`src/rtl/ex_muldiv_unit.sv`:
```
// Iterative RV32M multiply/divide unit for the execute stage.
// Shift-add multiply and restoring divide, one bit per cycle, with sign fix-up at the end.
module ex_muldiv_unit #(
    parameter int XLEN = 32
) (
    input  logic            clk,
    input  logic            reset,
    input  logic            in_start,
    input  logic [2:0]      in_funct3,
    input  logic [XLEN-1:0] in_rs1,
    input  logic [XLEN-1:0] in_rs2,
    input  logic [4:0]      in_rd,
    input  logic            in_flush,
    output logic            out_stall,
    output logic            out_valid,
    output logic [XLEN-1:0] out_result,
    output logic [4:0]      out_rd
);

    localparam int CW = $clog2(XLEN);
    localparam logic [XLEN-1:0] ALL_ONES = {XLEN{1'b1}};
    localparam logic [XLEN-1:0] MIN_NEG  = {1'b1, {(XLEN-1){1'b0}}};

    typedef enum logic [1:0] {
        IDLE = 2'd0,
        CALC = 2'd1,
        FIX  = 2'd2,
        DONE = 2'd3
    } state_t;

    function automatic logic [XLEN-1:0] neg_x(input logic [XLEN-1:0] v);
        return ~v + {{(XLEN-1){1'b0}}, 1'b1};
    endfunction

    function automatic logic [2*XLEN-1:0] neg_2x(input logic [2*XLEN-1:0] v);
        return ~v + {{(2*XLEN-1){1'b0}}, 1'b1};
    endfunction

    state_t            state_r;
    logic [2:0]        funct3_r;
    logic [4:0]        rd_r;
    logic [XLEN-1:0]   a_mag_r;
    logic [XLEN-1:0]   b_mag_r;
    logic              neg_r;
    logic [CW-1:0]     cnt_r;
    logic [2*XLEN-1:0] prod_r;
    logic [XLEN-1:0]   rem_r;
    logic [XLEN-1:0]   quo_r;
    logic              out_valid_r;
    logic [XLEN-1:0]   out_result_r;
    logic [4:0]        out_rd_r;

    logic              a_signed_s;
    logic              b_signed_s;
    logic              sign_a_s;
    logic              sign_b_s;
    logic [XLEN-1:0]   a_mag_s;
    logic [XLEN-1:0]   b_mag_s;
    logic              neg_s;
    logic              is_div_s;
    logic              special_s;
    logic [XLEN-1:0]   special_res_s;
    logic [XLEN:0]     mul_sum_s;
    logic [XLEN:0]     div_shift_s;
    logic [XLEN:0]     div_diff_s;
    logic [2*XLEN-1:0] prod_fix_s;
    logic [XLEN-1:0]   fix_res_s;

    // Operand decode: signedness, magnitudes, result sign and special-case detection.
    always_comb begin
        a_signed_s    = 1'b0;
        b_signed_s    = 1'b0;
        special_res_s = '0;
        case (in_funct3)
            3'b001, 3'b100, 3'b110: begin
                a_signed_s = 1'b1;
                b_signed_s = 1'b1;
            end
            3'b010: begin
                a_signed_s = 1'b1;
                b_signed_s = 1'b0;
            end
            default: begin
                a_signed_s = 1'b0;
                b_signed_s = 1'b0;
            end
        endcase
        sign_a_s = a_signed_s & in_rs1[XLEN-1];
        sign_b_s = b_signed_s & in_rs2[XLEN-1];
        a_mag_s  = sign_a_s ? neg_x(in_rs1) : in_rs1;
        b_mag_s  = sign_b_s ? neg_x(in_rs2) : in_rs2;
        // Remainder takes the dividend's sign; product and quotient take signA^signB.
        if (in_funct3[2] && in_funct3[1]) begin
            neg_s = sign_a_s;
        end else begin
            neg_s = sign_a_s ^ sign_b_s;
        end
        is_div_s = in_funct3[2];
        if (is_div_s && (in_rs2 == '0)) begin
            special_s     = 1'b1;
            special_res_s = in_funct3[1] ? in_rs1 : ALL_ONES;
        end else if (is_div_s && !in_funct3[0] && (in_rs1 == MIN_NEG) && (in_rs2 == ALL_ONES)) begin
            special_s     = 1'b1;
            special_res_s = in_funct3[1] ? '0 : MIN_NEG;
        end else begin
            special_s     = 1'b0;
            special_res_s = '0;
        end
    end

    // One iteration step of each datapath, and the sign-corrected result selection.
    always_comb begin
        mul_sum_s   = {1'b0, prod_r[2*XLEN-1:XLEN]} + (prod_r[0] ? {1'b0, a_mag_r} : {(XLEN+1){1'b0}});
        div_shift_s = {rem_r, quo_r[XLEN-1]};
        div_diff_s  = div_shift_s - {1'b0, b_mag_r};
        prod_fix_s  = neg_r ? neg_2x(prod_r) : prod_r;
        case (funct3_r)
            3'b000:                 fix_res_s = prod_fix_s[XLEN-1:0];
            3'b001, 3'b010, 3'b011: fix_res_s = prod_fix_s[2*XLEN-1:XLEN];
            3'b100, 3'b101:         fix_res_s = neg_r ? neg_x(quo_r) : quo_r;
            3'b110, 3'b111:         fix_res_s = neg_r ? neg_x(rem_r) : rem_r;
            default:                fix_res_s = '0;
        endcase
    end

    // Control FSM and datapath registers.
    always_ff @(posedge clk) begin
        if (reset) begin
            state_r      <= IDLE;
            funct3_r     <= 3'd0;
            rd_r         <= 5'd0;
            a_mag_r      <= '0;
            b_mag_r      <= '0;
            neg_r        <= 1'b0;
            cnt_r        <= '0;
            prod_r       <= '0;
            rem_r        <= '0;
            quo_r        <= '0;
            out_valid_r  <= 1'b0;
            out_result_r <= '0;
            out_rd_r     <= 5'd0;
        end else if (in_flush) begin
            state_r     <= IDLE;
            out_valid_r <= 1'b0;
        end else begin
            out_valid_r <= 1'b0;
            case (state_r)
                IDLE: begin
                    if (in_start && special_s) begin
                        out_result_r <= special_res_s;
                        out_rd_r     <= in_rd;
                        out_valid_r  <= 1'b1;
                        state_r      <= DONE;
                    end else if (in_start) begin
                        funct3_r <= in_funct3;
                        rd_r     <= in_rd;
                        a_mag_r  <= a_mag_s;
                        b_mag_r  <= b_mag_s;
                        neg_r    <= neg_s;
                        cnt_r    <= CW'(XLEN-1);
                        prod_r   <= {{XLEN{1'b0}}, b_mag_s};
                        rem_r    <= '0;
                        quo_r    <= a_mag_s;
                        state_r  <= CALC;
                    end else begin
                        state_r <= IDLE;
                    end
                end
                CALC: begin
                    if (funct3_r[2]) begin
                        if (!div_diff_s[XLEN]) begin
                            rem_r <= div_diff_s[XLEN-1:0];
                            quo_r <= {quo_r[XLEN-2:0], 1'b1};
                        end else begin
                            rem_r <= div_shift_s[XLEN-1:0];
                            quo_r <= {quo_r[XLEN-2:0], 1'b0};
                        end
                    end else begin
                        prod_r <= {mul_sum_s, prod_r[XLEN-1:1]};
                    end
                    if (cnt_r == '0) begin
                        state_r <= FIX;
                    end else begin
                        cnt_r <= cnt_r - {{(CW-1){1'b0}}, 1'b1};
                    end
                end
                FIX: begin
                    out_result_r <= fix_res_s;
                    out_rd_r     <= rd_r;
                    out_valid_r  <= 1'b1;
                    state_r      <= DONE;
                end
                DONE: begin
                    state_r <= IDLE;
                end
                default: begin
                    state_r <= IDLE;
                end
            endcase
        end
    end

    assign out_stall  = ((state_r == IDLE) & in_start & ~in_flush) | (state_r == CALC) | (state_r == FIX);
    assign out_valid  = out_valid_r;
    assign out_result = out_result_r;
    assign out_rd     = out_rd_r;

endmodule

```
`config.mk`:
```
export PLATFORM = ihp-sg13g2
export DESIGN_NAME = ex_muldiv_unit
export DESIGN_NICKNAME = d
export VERILOG_FILES = /design/src/rtl/ex_muldiv_unit.sv
export SDC_FILE = /design/constraint.sdc
export NUM_CORES = 1
export LEC_CHECK = 0
export BUFFER_PORTS_ARGS = -buffer_cell sg13g2_buf_2
export CAP_MARGIN = 25
export CORE_MARGIN = 20
export CORE_UTILIZATION = 45
export CTS_CLUSTER_DIAMETER = 30
export DETAILED_ROUTE_END_ITERATION = 10
export PLACE_DENSITY_LB_ADDON = 0.3
export REMOVE_ABC_BUFFERS = 1
export SYNTH_ARGS = -nofsm -noshare
export SYNTH_HDL_FRONTEND = slang
export SYNTH_SLANG_ARGS = --single-unit
```
`constraint.sdc`:
```
create_clock -name clk -period 5 [get_ports clk]
set_input_delay 0 -clock clk [delete_from_list [all_inputs] [get_ports clk]]
set_output_delay 0 -clock clk [all_outputs]
set_load 0.01 [all_outputs]
```
======== Word level (Yosys, flattened, before mapping) ========
Index checks and enable logic that the tools add are counted.
operators by class
  add/subtract/negate cells ............... 8
  multiply operators ...................... 0
  divide/modulo/power cells ............... 0
  magnitude comparators ................... 0
  equal/unequal tests ..................... 23
  shifts and indexed selects .............. 0
  multiplexer cells ....................... 44
  bitwise gates (word level) .............. 14
  reductions and logical operators ........ 24
operator list
  kind                                                 number
  two-way mux 32 bit                                   17
  two-way mux 64 bit                                   4
  case mux 32 bit (2 select lines)                     3
  adder 32 x 1 -> 32 bit, second input constant        4
  inverter 32 bit                                      4
  case mux 32 bit (4 select lines)                     1
  case mux 64 bit (2 select lines)                     1
  adder 64 x 1 -> 64 bit, second input constant        1
  equality test 32 bit, second input constant          2
  inverter 64 bit                                      1
  adder 32 x 32 -> 33 bit                              1
  subtractor 33 x 32 -> 33 bit                         1
  logical NOT 32 bit                                   1
  two-way mux 5 bit                                    4
  case mux 5 bit (2 select lines)                      2
  equality test 3 bit, second input constant           6
  AND reduction 5 bit                                  3
  inequality test 2 bit, second input constant         7
  equality test 3 x 2 -> 1 bit, second input constant  3
  two-way mux 1 bit                                    8
  case mux 2 bit (4 select lines)                      1
  equality test 3 x 1 -> 1 bit, second input constant  2
  logical AND 1 bit                                    6
  OR reduction 2 bit                                   3
  other kinds (18)                                     27
storage, ports and cells
  register bits after elaboration ......... 246
  latch bits .............................. 0
  RAM bits ................................ 0
  memory bits (read-only) ................. 0
  input port bits ......................... 76
  output and inout port bits .............. 39
  word-level logic and storage cells ...... 126
  memories ................................ 0

======== Depth between registers and ports, before layout ========
Gate-level depths: netlist of run 1.
  depth in word-level cells ............... 9
  gate-level depth with buffers ........... 25
  gate-level depth less buffers ........... 16

======== Worst setup path before layout of run 1 ========
OpenSTA, ideal clock, no wires.
  path type ............................... reg2reg
  start point ............................. reg prod_r[0]
  end point ............................... reg out_result_r[31], in the netlist out_result[31]
  setup time .............................. 124 ps
  arrival time ............................ 2924 ps
  path slack .............................. 1952 ps
  stages on the path, launching flop included .. 24
  clock period less this slack ............ 3048 ps
  path through ............................ dfrbpq_1 -> buf_8 -> nor4_2 -> nand4_1 -> nor4_2 -> nand4_1 -> nor4_2 -> buf_8 -> nand4_1 -> or3_1 -> buf_4 -> or3_1 -> buf_4 -> or4_1 -> buf_4 -> or3_1 -> buf_4 -> or3_1 -> buf_4 -> or4_1 -> o21ai_1 -> a221oi_1 -> or3_1 -> a21oi_2
between the ends
  word-level cells in the longest chain between the ends .. 5
ends and longest elaborated chain
  element                           RTL line  text
  from (decl)                       46        logic [2*XLEN-1:0] prod_r;
  from (signal assigned)            161       prod_r <= {{XLEN{1'b0}}, b_mag_s};
  from (signal assigned)            179       prod_r <= {mul_sum_s, prod_r[XLEN-1:1]};
  inverter 64 bit                   36        return ~v + {{(2*XLEN-1){1'b0}}, 1'b1};
  adder 64 x 1 -> 64 bit            36
  two-way mux 64 bit                116       prod_fix_s = neg_r ? neg_2x(prod_r) : prod_r;
  case mux 32 bit (4 select lines)  117       case (funct3_r)
  case mux 32 bit (2 select lines)  147       case (state_r)
  to (signal assigned)              150       out_result_r <= special_res_s;
  to (signal assigned)              188       out_result_r <= fix_res_s;
  to (decl)                         50        logic [XLEN-1:0] out_result_r;
Every way passes these cells.
A chain may end at the register's enable or synchronous reset.

======== Worst setup path after layout of run 1 ========
  start point ............................. in in_rs1[0]
  end point ............................... reg prod_r[13]
between the ends
  word-level cells in the longest chain between the ends .. 8
ends and longest elaborated chain
  element                                 RTL line  text
  from (decl)                             10        input logic [XLEN-1:0] in_rs1,
  equality test 32 bit                    102       end else if (is_div_s && !in_funct3[0] && (in_rs1 == MIN_NEG) && (in_rs2 == ALL_ONES)) begin
  logical AND 1 bit (2 in series)         102
  two-way mux 1 bit                       102
  two-way mux 1 bit                       99        if (is_div_s && (in_rs2 == '0)) begin
  logical AND 1 bit                       149       if (in_start && special_s) begin
  inequality test 2 bit (no source line)  --
  AND reduction 5 bit (no source line)    --
Every way passes these cells.

==> results.py, run 1 <==
metrics = {
    "clock_network": {
        "insertion_delay_ns": 0.32,
        "cts_tree": "built",
        "cts_max_path_buffers": 3,
        "cts_resized": 0,
        "clk_pin_slew_ns": 0.02,
        "htree_levels": 4,
        "cts_setup_buffers": 0,
        "cts_num_sinks": 246,
        "cts_buffers": 96,
        "cts_root_buf": "buf_16",
    },
    "place": {
        "dpl_cell_area_um2": 39300,
        "port_buffers": 114,
        "place_hpwl_mm": 75.9,
        "place_ws_ns": 1.04,
        "gp_congestion": 0.536,
    },
    "logic_synthesis": {
        "ys_types": 36,
        "synth_top_flop_cell": "dfrbpq_1",
        "synth.most_common_cell": "nor2_1",
        "synth_top_area_share_pct": 31.4,
        "synthTopCellsByArea": "dfrbpq_1, xnor2_1, nor2_1, o21ai_1, nand2_1",
        "synth_commonest_cells": "nor2_1, nand2_1, buf_1",
        "ys_warn_count": 1,
        "synth_seq_cells": 246,
        "yosysTopAreaCell": "dfrbpq_1",
        "syn_area_um2": 38400,
        "ys_seq_area_share_pct": 31.4,
        "avgSynthCellArea_um2": 12.6,
        "synth_cells": 3056,
    },
    "sta": {
        "hold_ws_ns": 0.0518,
        "fanout_violations": 1,
        "setup_tns_ns": 0,
        "timing.final.crit_share_pct": 84.2,
        "fmax_mhz": 238,
        "rsz0062_at_grt": "no",
        "finalSetupViolCount": 0,
        "post-route-min-period_ns": 4.21,
        "finalClockSkew_ns": 0.0100,
        "finalHoldViolCount": 0,
        "tightest_slew_ns": 0.571,
        "finalMaxSlewViolations": 0,
        "setup_ws_ns": 0.790,
        "slew_headroom_pct": 77.2,
    },
    "pwr": {
        "powerDensity_nw_per_um2": 169,
        "p_leak_nw": 2700,
        "worst_ir_drop_vdd_uv": 7270,
        "total_power_mw": 7.51,
    },
    "global_routing": {
        "grt_use_total_pct": 10.8,
        "grt_first_pass_wirelength_mm": 141,
        "grt_pass1_vias": 20100,
        "grt_max_degree": 17,
        "globalRoute.totalOverflow": 0,
        "antenna_found_initial": 0,
    },
    "setup_path": {
        "worstSetupEndpointType": "register",
        "worstSetupPathType": "input pin to register",
        "required_ns": 5.19,
        "cp-start-kind": "input pin",
        "arrival_ns": 4.40,
        "crit_fanout": 8,
    },
    "detailed_routing": {
        "drc": 0,
        "via_count": 21200,
        "avgViaCountPerCell": 6.23,
        "drt_iter0_markers": 1483,
        "routedWlPerCell_um": 27.6,
        "wl_mm": 93.9,
        "first_pass_iters": 6,
        "drtAntennaViolNets": 0,
    },
    "min_path": {
        "hp-class": "input pin to register",
    },
    "layout": {
        "stdcell_area_um2": 44500,
        "nFillCells": 4850,
        "final_nets": 3427,
        "syn_to_final_growth_pct": 15.9,
        "diodes": 0,
        "drive_above_1_share_pct": 7.51,
    },
    "die": {
        "dieHeight_um": 332,
        "die_w_um": 332,
        "core_region_area_um2": 83800,
        "start_util_pct": 45.8,
        "dieArea_um2": 110000,
        "num_io_pins": 115,
        "num_tap_cells": 0,
        "rows": 76,
    },
    "status": {
        "status": "complete, but fails checks",
        "violations": "max-fanout violations",
    },
    "job": {
        "max-cap-violations": 0,
    },
}
[layout by cell type (no fill, tap or decap), drive strengths merged]
cell type / count
nand3b: 7
tiehi: 246
or4: 13
a221oi: 80
dlygate4sd3: 21
nor4: 29
o21ai: 322
and2: 38
and3: 13
nand2: 352
xor2: 80
nor3: 66
buf: 475
and4: 5
nand3: 84
dfrbpq: 246
xnor2: 211
a22oi: 51
inv: 152
nand4: 29
a21o: 26
nor2: 411
nand2b: 55
or3: 17
a21oi: 273
mux4: 2
nor2b: 43
mux2: 13
or2: 47
[cell type report]
type	count	area, um^2	share of cell area (%)
clock inverters	50	316	0.709
multi-input cells	2267	22000	49.4
tie cells	246	1790	4.01
clock buffers	104	4570	10.3
inverters	102	557	1.25
flip-flops and latches	246	12100	27.1
repair buffers	392	3240	7.28
[critical path, cell delays in order]
cell and delay, ns:
dlygate4sd3_1 0.38, buf_2 0.13, nor4_2 0.22, and4_1 0.29
and4_1 0.25, nand4_1 0.22, or4_1 0.33, nor3_2 0.12
nand2b_1 0.12, nor3_1 0.18, nand3_1 0.15, or2_1 0.16
o21ai_1 0.24, or2_1 0.28, buf_1 0.24, and2_1 0.29
buf_1 0.23, buf_1 0.20, buf_1 0.20, a21oi_1 0.10
nor2_1 0.05
[power by group]
part           internal [mW]  switching (mW)
Combinational          0.262           0.455
Sequential              2.77          0.0759
Clock                   2.94            1.00
[kinds of logic after synthesis]
logic type	count (synthesis)	share of synthesized area, %
multiplexers	15	0.812
buffers and inverters	542	11.3
other	1	0.0189
XOR/XNOR	291	11.0
AO/OA/AOI/OAI	752	19.4
flip-flops	246	31.4
AND/OR/NAND/NOR	1209	26.1
[final timing paths]
path                                     from                          end  slack [ns]  depth (start not counted)
hold reg to reg   out_result[17]$_SDFFE_PP0P_  out_result[17]$_SDFFE_PP0P_        0.30                          2
setup reg to reg       prod_r[1]$_SDFFE_PP0P_  out_result[31]$_SDFFE_PP0P_        1.29                         16
setup / recovery                    in_rs1[0]      prod_r[13]$_SDFFE_PP0P_        0.79                         21
hold / removal                      in_rs2[8]      b_mag_r[8]$_SDFFE_PP0P_        0.05                          5
[registers in the layout, summed over array words and instances (netlist names), 32 cells and up]
name	count
b_mag_r	32
out_result	32
prod_r	64
rem_r	32
a_mag_r	32
quo_r	32
[metrics by stage]
step           std cells  util [%]
6_report            3407      53.1
2_1_floorplan       2861         -
5_1_grt             3407      53.1
4_1_cts             3407      53.1
3_3_place_gp        3232      46.9
3_5_place_dp        3232      46.9
[per-layer routing]
layer   part of all wire (%)  routed length (um)  global-route usage, %
Metal4                   5.4                5120                  0.211
Metal3                    46               43000                   17.9
Metal2                    49               45700                   25.8
Metal5                  0.14                 130                0.00615
[what timing repair did]
item                                    CTS  global route
endpoints found under the setup margin    0             0
hold endpoints to repair                 29             0
hold buffers                             21             0
Power figures use the tool's default switching activity.
==> inputs of run 2 (changes only) <==
clock period = 3.9 ns   (was 5 ns; I/O delays follow)
==> results.py, run 2 (synthesized netlist as in run 1, its figures left out) <==
metrics = {
    "die": {
        "num_io_pins": 115,
        "dieArea_um2": 110000,
        "rows": 76,
        "die_w_um": 332,
        "start_util_pct": 45.8,
        "core_region_area_um2": 83800,
        "dieHeight_um": 332,
        "num_tap_cells": 0,
    },
    "detailed_routing": {
        "wl_metal2_mm": 45.1,
        "first_pass_iters": 5,
        "routedWlPerCell_um": 27.4,
        "route.metal3.wl_mm": 42.3,
        "drc": 0,
        "metal4_length_mm": 5.55,
        "drt_iter0_markers": 1318,
        "drtAntennaViolNets": 0,
        "avgViaCountPerCell": 6.25,
        "wl_mm": 93.5,
        "via_count": 21300,
    },
    "clock_network": {
        "cts_max_path_buffers": 3,
        "cts_tree": "built",
        "cts_setup_buffers": 0,
        "clk_pin_slew_ns": 0.02,
        "cts_buffers": 94,
        "cts_num_sinks": 246,
        "insertion_delay_ns": 0.32,
        "cts_root_buf": "buf_16",
        "htree_levels": 4,
    },
    "setup_path": {
        "cp_slowest_cell": "dlygate4sd3_1",
        "cp-start-kind": "input pin",
        "worstSetupPathType": "input pin to register",
        "cpPeakStageDelay_ns": 0.38,
        "cp_top_family": "simple AND/OR/NAND/NOR gates",
        "worstSetupEndpointType": "register",
        "critPathBufInv": 4,
        "crit_fanout": 8,
        "arrival_ns": 3.88,
        "required_ns": 4.09,
        "crit_path_cell_trace": "dlygate4sd3_1, buf_2, nor4_2, and4_1, and4_1, nand4_1, or4_1, nor3_2, nand2b_1, nor3_1, nand3_1, or2_1, o21ai_1, or2_1, nand2_1, buf_1, buf_1, nand3_1, a21oi_1",
    },
    "sta": {
        "hold_ws_ns": 0.0394,
        "post-route-min-period_ns": 3.69,
        "tightest_slew_ns": 0.565,
        "slew_headroom_pct": 77.5,
        "fmax_mhz": 271,
        "finalClockSkew_ns": 0.00791,
        "rsz0062_at_grt": "no",
        "fanout_violations": 1,
        "finalHoldViolCount": 0,
        "finalSetupViolCount": 0,
        "finalMaxSlewViolations": 0,
        "setup_ws_ns": 0.210,
        "timing.final.crit_share_pct": 94.6,
    },
    "status": {
        "violations": "max-fanout violations",
        "status": "complete, but fails checks",
    },
    "layout": {
        "regMostFlops": "prod_r",
        "nFillCells": 4851,
        "multi_input_area_um2": 22000,
        "drive_above_1_share_pct": 7.88,
        "diodes": 0,
        "largest_register_ffs": 64,
        "seq_area_um2": 12100,
        "final_nets": 3440,
        "stdcell_count": 3413,
        "final_common_cell": "nor2_1",
        "final_cell_mix": "nor2_1, nand2_1, o21ai_1",
        "syn_to_final_growth_pct": 16.2,
    },
    "place": {
        "port_buffers": 114,
        "place_hpwl_mm": 75.3,
        "dp_cells": 3244,
        "gp_congestion": 0.540,
        "place_ws_ns": 0.394,
    },
    "global_routing": {
        "grt_max_degree": 17,
        "grt_pass1_vias": 20200,
        "grt_first_pass_wirelength_mm": 141,
        "antenna_found_initial": 0,
        "globalRoute.totalOverflow": 0,
        "grt_use_total_pct": 10.8,
    },
    "min_path": {
        "hp-class": "input pin to register",
    },
    "pwr": {
        "powerDensity_nw_per_um2": 216,
        "p_leak_nw": 2690,
        "worst_ir_drop_vdd_uv": 9430,
    },
    "job": {
        "max-cap-violations": 0,
    },
}
run 2: changes by cell type in the layout (fill, tap and decap cells not counted):
cell,previous run,this run
buf_1,257,260
buf_2,114,121
buf_4,0,2
buf_8,7,8
dlygate4sd3_1,21,24
inv_1,127,114
inv_2,25,28
run 2: worst register-to-register path, stage delays in order, from the launching register on:
cell and delay (ns):
dfrbpq_1 0.30, buf_1 0.21, buf_1 0.23, buf_1 0.19
buf_1 0.17, o21ai_1 0.07, nand3_1 0.06, o21ai_1 0.13
nand2b_1 0.09, inv_1 0.04, a221oi_1 0.28, a221oi_1 0.21
or4_1 0.31, a21o_1 0.18, a21oi_1 0.16, nand2_1 0.16
a21o_1 0.14, mux2_1 0.11, o21ai_1 0.15, mux2_1 0.20
o21ai_1 0.04
run 2: per-layer routing:
| layer | vias to the layer above | track usage, % | part of all wire [%] |
|---|---|---|---|
| Metal3 | 892 | 17.7 | 45 |
| Metal4 | 32 | 0.490 | 5.9 |
| Metal2 | 9728 | 25.4 | 48 |
| Metal5 | - | 0.203 | 0.66 |
| Metal1 | 10700 | - | - |
run 2: timing repair:
| action | 4_1_cts | 5_1_grt |
|---|---|---|
| hold buffers | 24 | 0 |
| hold endpoints to repair | 33 | 0 |
| gates resized for setup | 0 | 0 |
run 2: where the power goes:
group | switching (mW) | total, mW | internal (mW)
clock network | 1.29 | 5.08 | 3.79
registers | 0.0970 | 3.65 | 3.55
logic | 0.584 | 0.926 | 0.341
run 2: layout make-up:
type | instances | area share (%)
Inverter | 102 | 1.25
Sequential cell | 246 | 27.0
Clock buffer | 105 | 10.3
Clock inverter | 40 | 0.597
Timing Repair Buffer | 407 | 7.62
Multi-Input combinational cell | 2267 | 49.3
Tie cell | 246 | 4.00
run 2: final timing paths:
path	from	to	slack, ns	cells after the start
worst max-delay path	in_rs1[0]	prod_r[50]$_SDFFE_PP0P_	0.21	19
worst min-delay path	in_rs1[11]	a_mag_r[11]$_SDFFE_PP0P_	0.04	5
worst max register to register	prod_r[0]$_SDFFE_PP0P_	prod_r[60]$_SDFFE_PP0P_	0.32	20
worst min register to register	rd_r[1]$_SDFFE_PP0P_	rd_r[1]$_SDFFE_PP0P_	0.30	2
run 2: metrics by stage:
step                      instance area (um^2)  setup TNS [ns]  power (mW)  util (%)
final                                    44700               0        9.66      53.3
after global routing                     44700               0        9.90      53.3
after CTS                                44700               0        9.64      53.3
after detailed placement                 39400               0        4.55      47.0
after global placement                   39400               0        4.53      47.0
after floorplan                          36400           -6.75        4.23         -
==> inputs of run 3 (changes only) <==
CAP_MARGIN = 20   (was 25)
CORE_UTILIZATION = 63   (was 45)
==> results.py, run 3 (synthesized netlist as in run 1, its figures left out) <==
metrics = {
    "detailed_routing": {
        "avgViaCountPerCell": 6.60,
        "drc": 0,
        "via_count": 23000,
        "wl_mm": 97.9,
        "drtAntennaViolNets": 0,
        "first_pass_iters": 5,
        "drt_iter0_markers": 2014,
        "routedWlPerCell_um": 28.1,
    },
    "layout": {
        "largest_register_ffs": 64,
        "final_cell_mix": "nor2_1, nand2_1, o21ai_1",
        "diodes": 0,
        "nFillCells": 2526,
        "drive_above_1_share_pct": 7.81,
        "regMostFlops": "prod_r",
        "syn_to_final_growth_pct": 18.8,
        "final_common_cell": "nor2_1",
        "stdcell_count": 3481,
        "stdcell_area_um2": 45700,
        "final_nets": 3499,
    },
    "clock_network": {
        "clk_pin_slew_ns": 0.02,
        "cts_root_buf": "buf_8",
        "cts_tree": "built",
        "cts_num_sinks": 246,
        "cts_buffers": 94,
        "insertion_delay_ns": 0.40,
        "cts_max_path_buffers": 3,
        "htree_levels": 4,
    },
    "job": {
        "max-cap-violations": 0,
    },
    "die": {
        "dieHeight_um": 287,
        "num_tap_cells": 0,
        "rows": 64,
        "dieArea_um2": 82400,
        "core_region_area_um2": 59700,
        "die_w_um": 287,
        "num_io_pins": 115,
        "start_util_pct": 64.4,
    },
    "place": {
        "gp_congestion": 0.537,
        "port_buffers": 114,
        "place_ws_ns": 0.269,
        "place_hpwl_mm": 73.3,
        "dp_cells": 3248,
        "dpl_cell_area_um2": 39400,
    },
    "sta": {
        "fanout_violations": 1,
        "timing.final.crit_share_pct": 95.4,
        "finalHoldViolCount": 0,
        "slew_headroom_pct": 75.2,
        "finalSetupViolCount": 0,
        "post-route-min-period_ns": 3.72,
        "fmax_mhz": 269,
        "finalMaxSlewViolations": 0,
        "finalClockSkew_ns": 0.00833,
        "hold_ws_ns": 0.0524,
        "rsz0062_at_grt": "no",
        "setup_ws_ns": 0.179,
        "tightest_slew_ns": 0.621,
    },
    "global_routing": {
        "grt_max_degree": 17,
        "grt_use_total_pct": 15.4,
        "antenna_found_initial": 0,
        "grt_first_pass_wirelength_mm": 150,
        "globalRoute.totalOverflow": 0,
        "grt_pass1_vias": 21500,
    },
    "setup_path": {
        "worstSetupPathType": "input pin to register",
        "worstSetupEndpointType": "register",
        "crit_fanout": 8,
        "arrival_ns": 3.99,
        "cp-start-kind": "input pin",
        "required_ns": 4.17,
    },
    "status": {
        "status": "complete, but fails checks",
        "violations": "max-fanout violations",
    },
    "pwr": {
        "p_leak_nw": 1220,
        "worst_ir_drop_vdd_uv": 5840,
        "powerDensity_nw_per_um2": 215,
    },
    "min_path": {
        "hp-class": "input pin to register",
    },
}
run 3: cell count changes in the layout (fill, tap and decap cells not counted), sizes merged:
cell         delta
inv             +5
dlygate4sd3    +51
buf            +12
run 3: final cells by class:
cell class	instances	area, um^2	share of cell area (%)
inverter	102	557	1.22
clock inverter	45	294	0.644
clock buffer	109	4660	10.2
sequential	246	12100	26.4
tie	246	1790	3.91
timing repair buffer	466	4310	9.43
multi-input combinational	2267	22000	48.2
run 3: through the flow:
step	utilization [%]	TNS [ns]	total power, mW
4_1_cts	76.4	0	9.76
2_1_floorplan	-	-6.75	4.23
3_3_place_gp	66.1	0	4.52
6_report	76.5	0	9.81
5_1_grt	76.5	0	10.0
3_5_place_dp	66.1	0	4.55
run 3: timing repair:
| action | CTS | global route |
|---|---|---|
| setup endpoints to repair | 0 | 47 |
| endpoints found under the hold margin | 121 | 0 |
| resized for setup | 0 | 1 |
| setup buffers | 0 | 4 |
| hold buffers | 75 | 0 |
run 3: where the power goes:
group / internal [mW] / total [mW] / switching (mW)
clock network: 3.85 / 5.18 / 1.33
registers: 3.55 / 3.64 / 0.0959
logic: 0.370 / 0.987 / 0.617
run 3: path summary, 6_finish.rpt:
kind	from	endpoint	slack (ns)	depth (start not counted)
max	in_rs1[0]	quo_r[15]$_SDFFE_PP0P_	0.18	23
max reg2reg	rem_r[1]$_SDFFE_PP0P_	rem_r[16]$_SDFFE_PP0P_	0.21	17
min	in_rs1[16]	a_mag_r[16]$_SDFFE_PP0P_	0.05	6
min reg2reg	rd_r[1]$_SDFFE_PP0P_	rd_r[1]$_SDFFE_PP0P_	0.30	2
run 3: worst max-delay path, cell delays in order:
cell           delay [ns]
dlygate4sd3_1        0.37
buf_2                0.12
nor4_2               0.25
and4_1               0.31
and4_1               0.27
nand4_1              0.15
buf_4                0.12
or4_1                0.26
nor3_2               0.11
nand2b_1             0.14
nor3_1               0.21
nand3_1              0.16
or2_1                0.17
o21ai_1              0.10
buf_2                0.13
nand2b_1             0.10
a21o_1               0.24
buf_1                0.21
buf_1                0.21
buf_1                0.19
nor2_1               0.07
a21oi_1              0.08
nor2_1               0.05
run 3: routing by layer:
metal | vias to the layer above | part of all wire (%) | GRT usage [%] | wire (um)
Metal5 | - | 0.27 | 0 | 267
Metal4 | 40 | 11 | 2.32 | 11100
Metal3 | 1572 | 41 | 22.8 | 40600
Metal2 | 10500 | 47 | 38.4 | 45900
Metal1 | 10800 | - | - | -
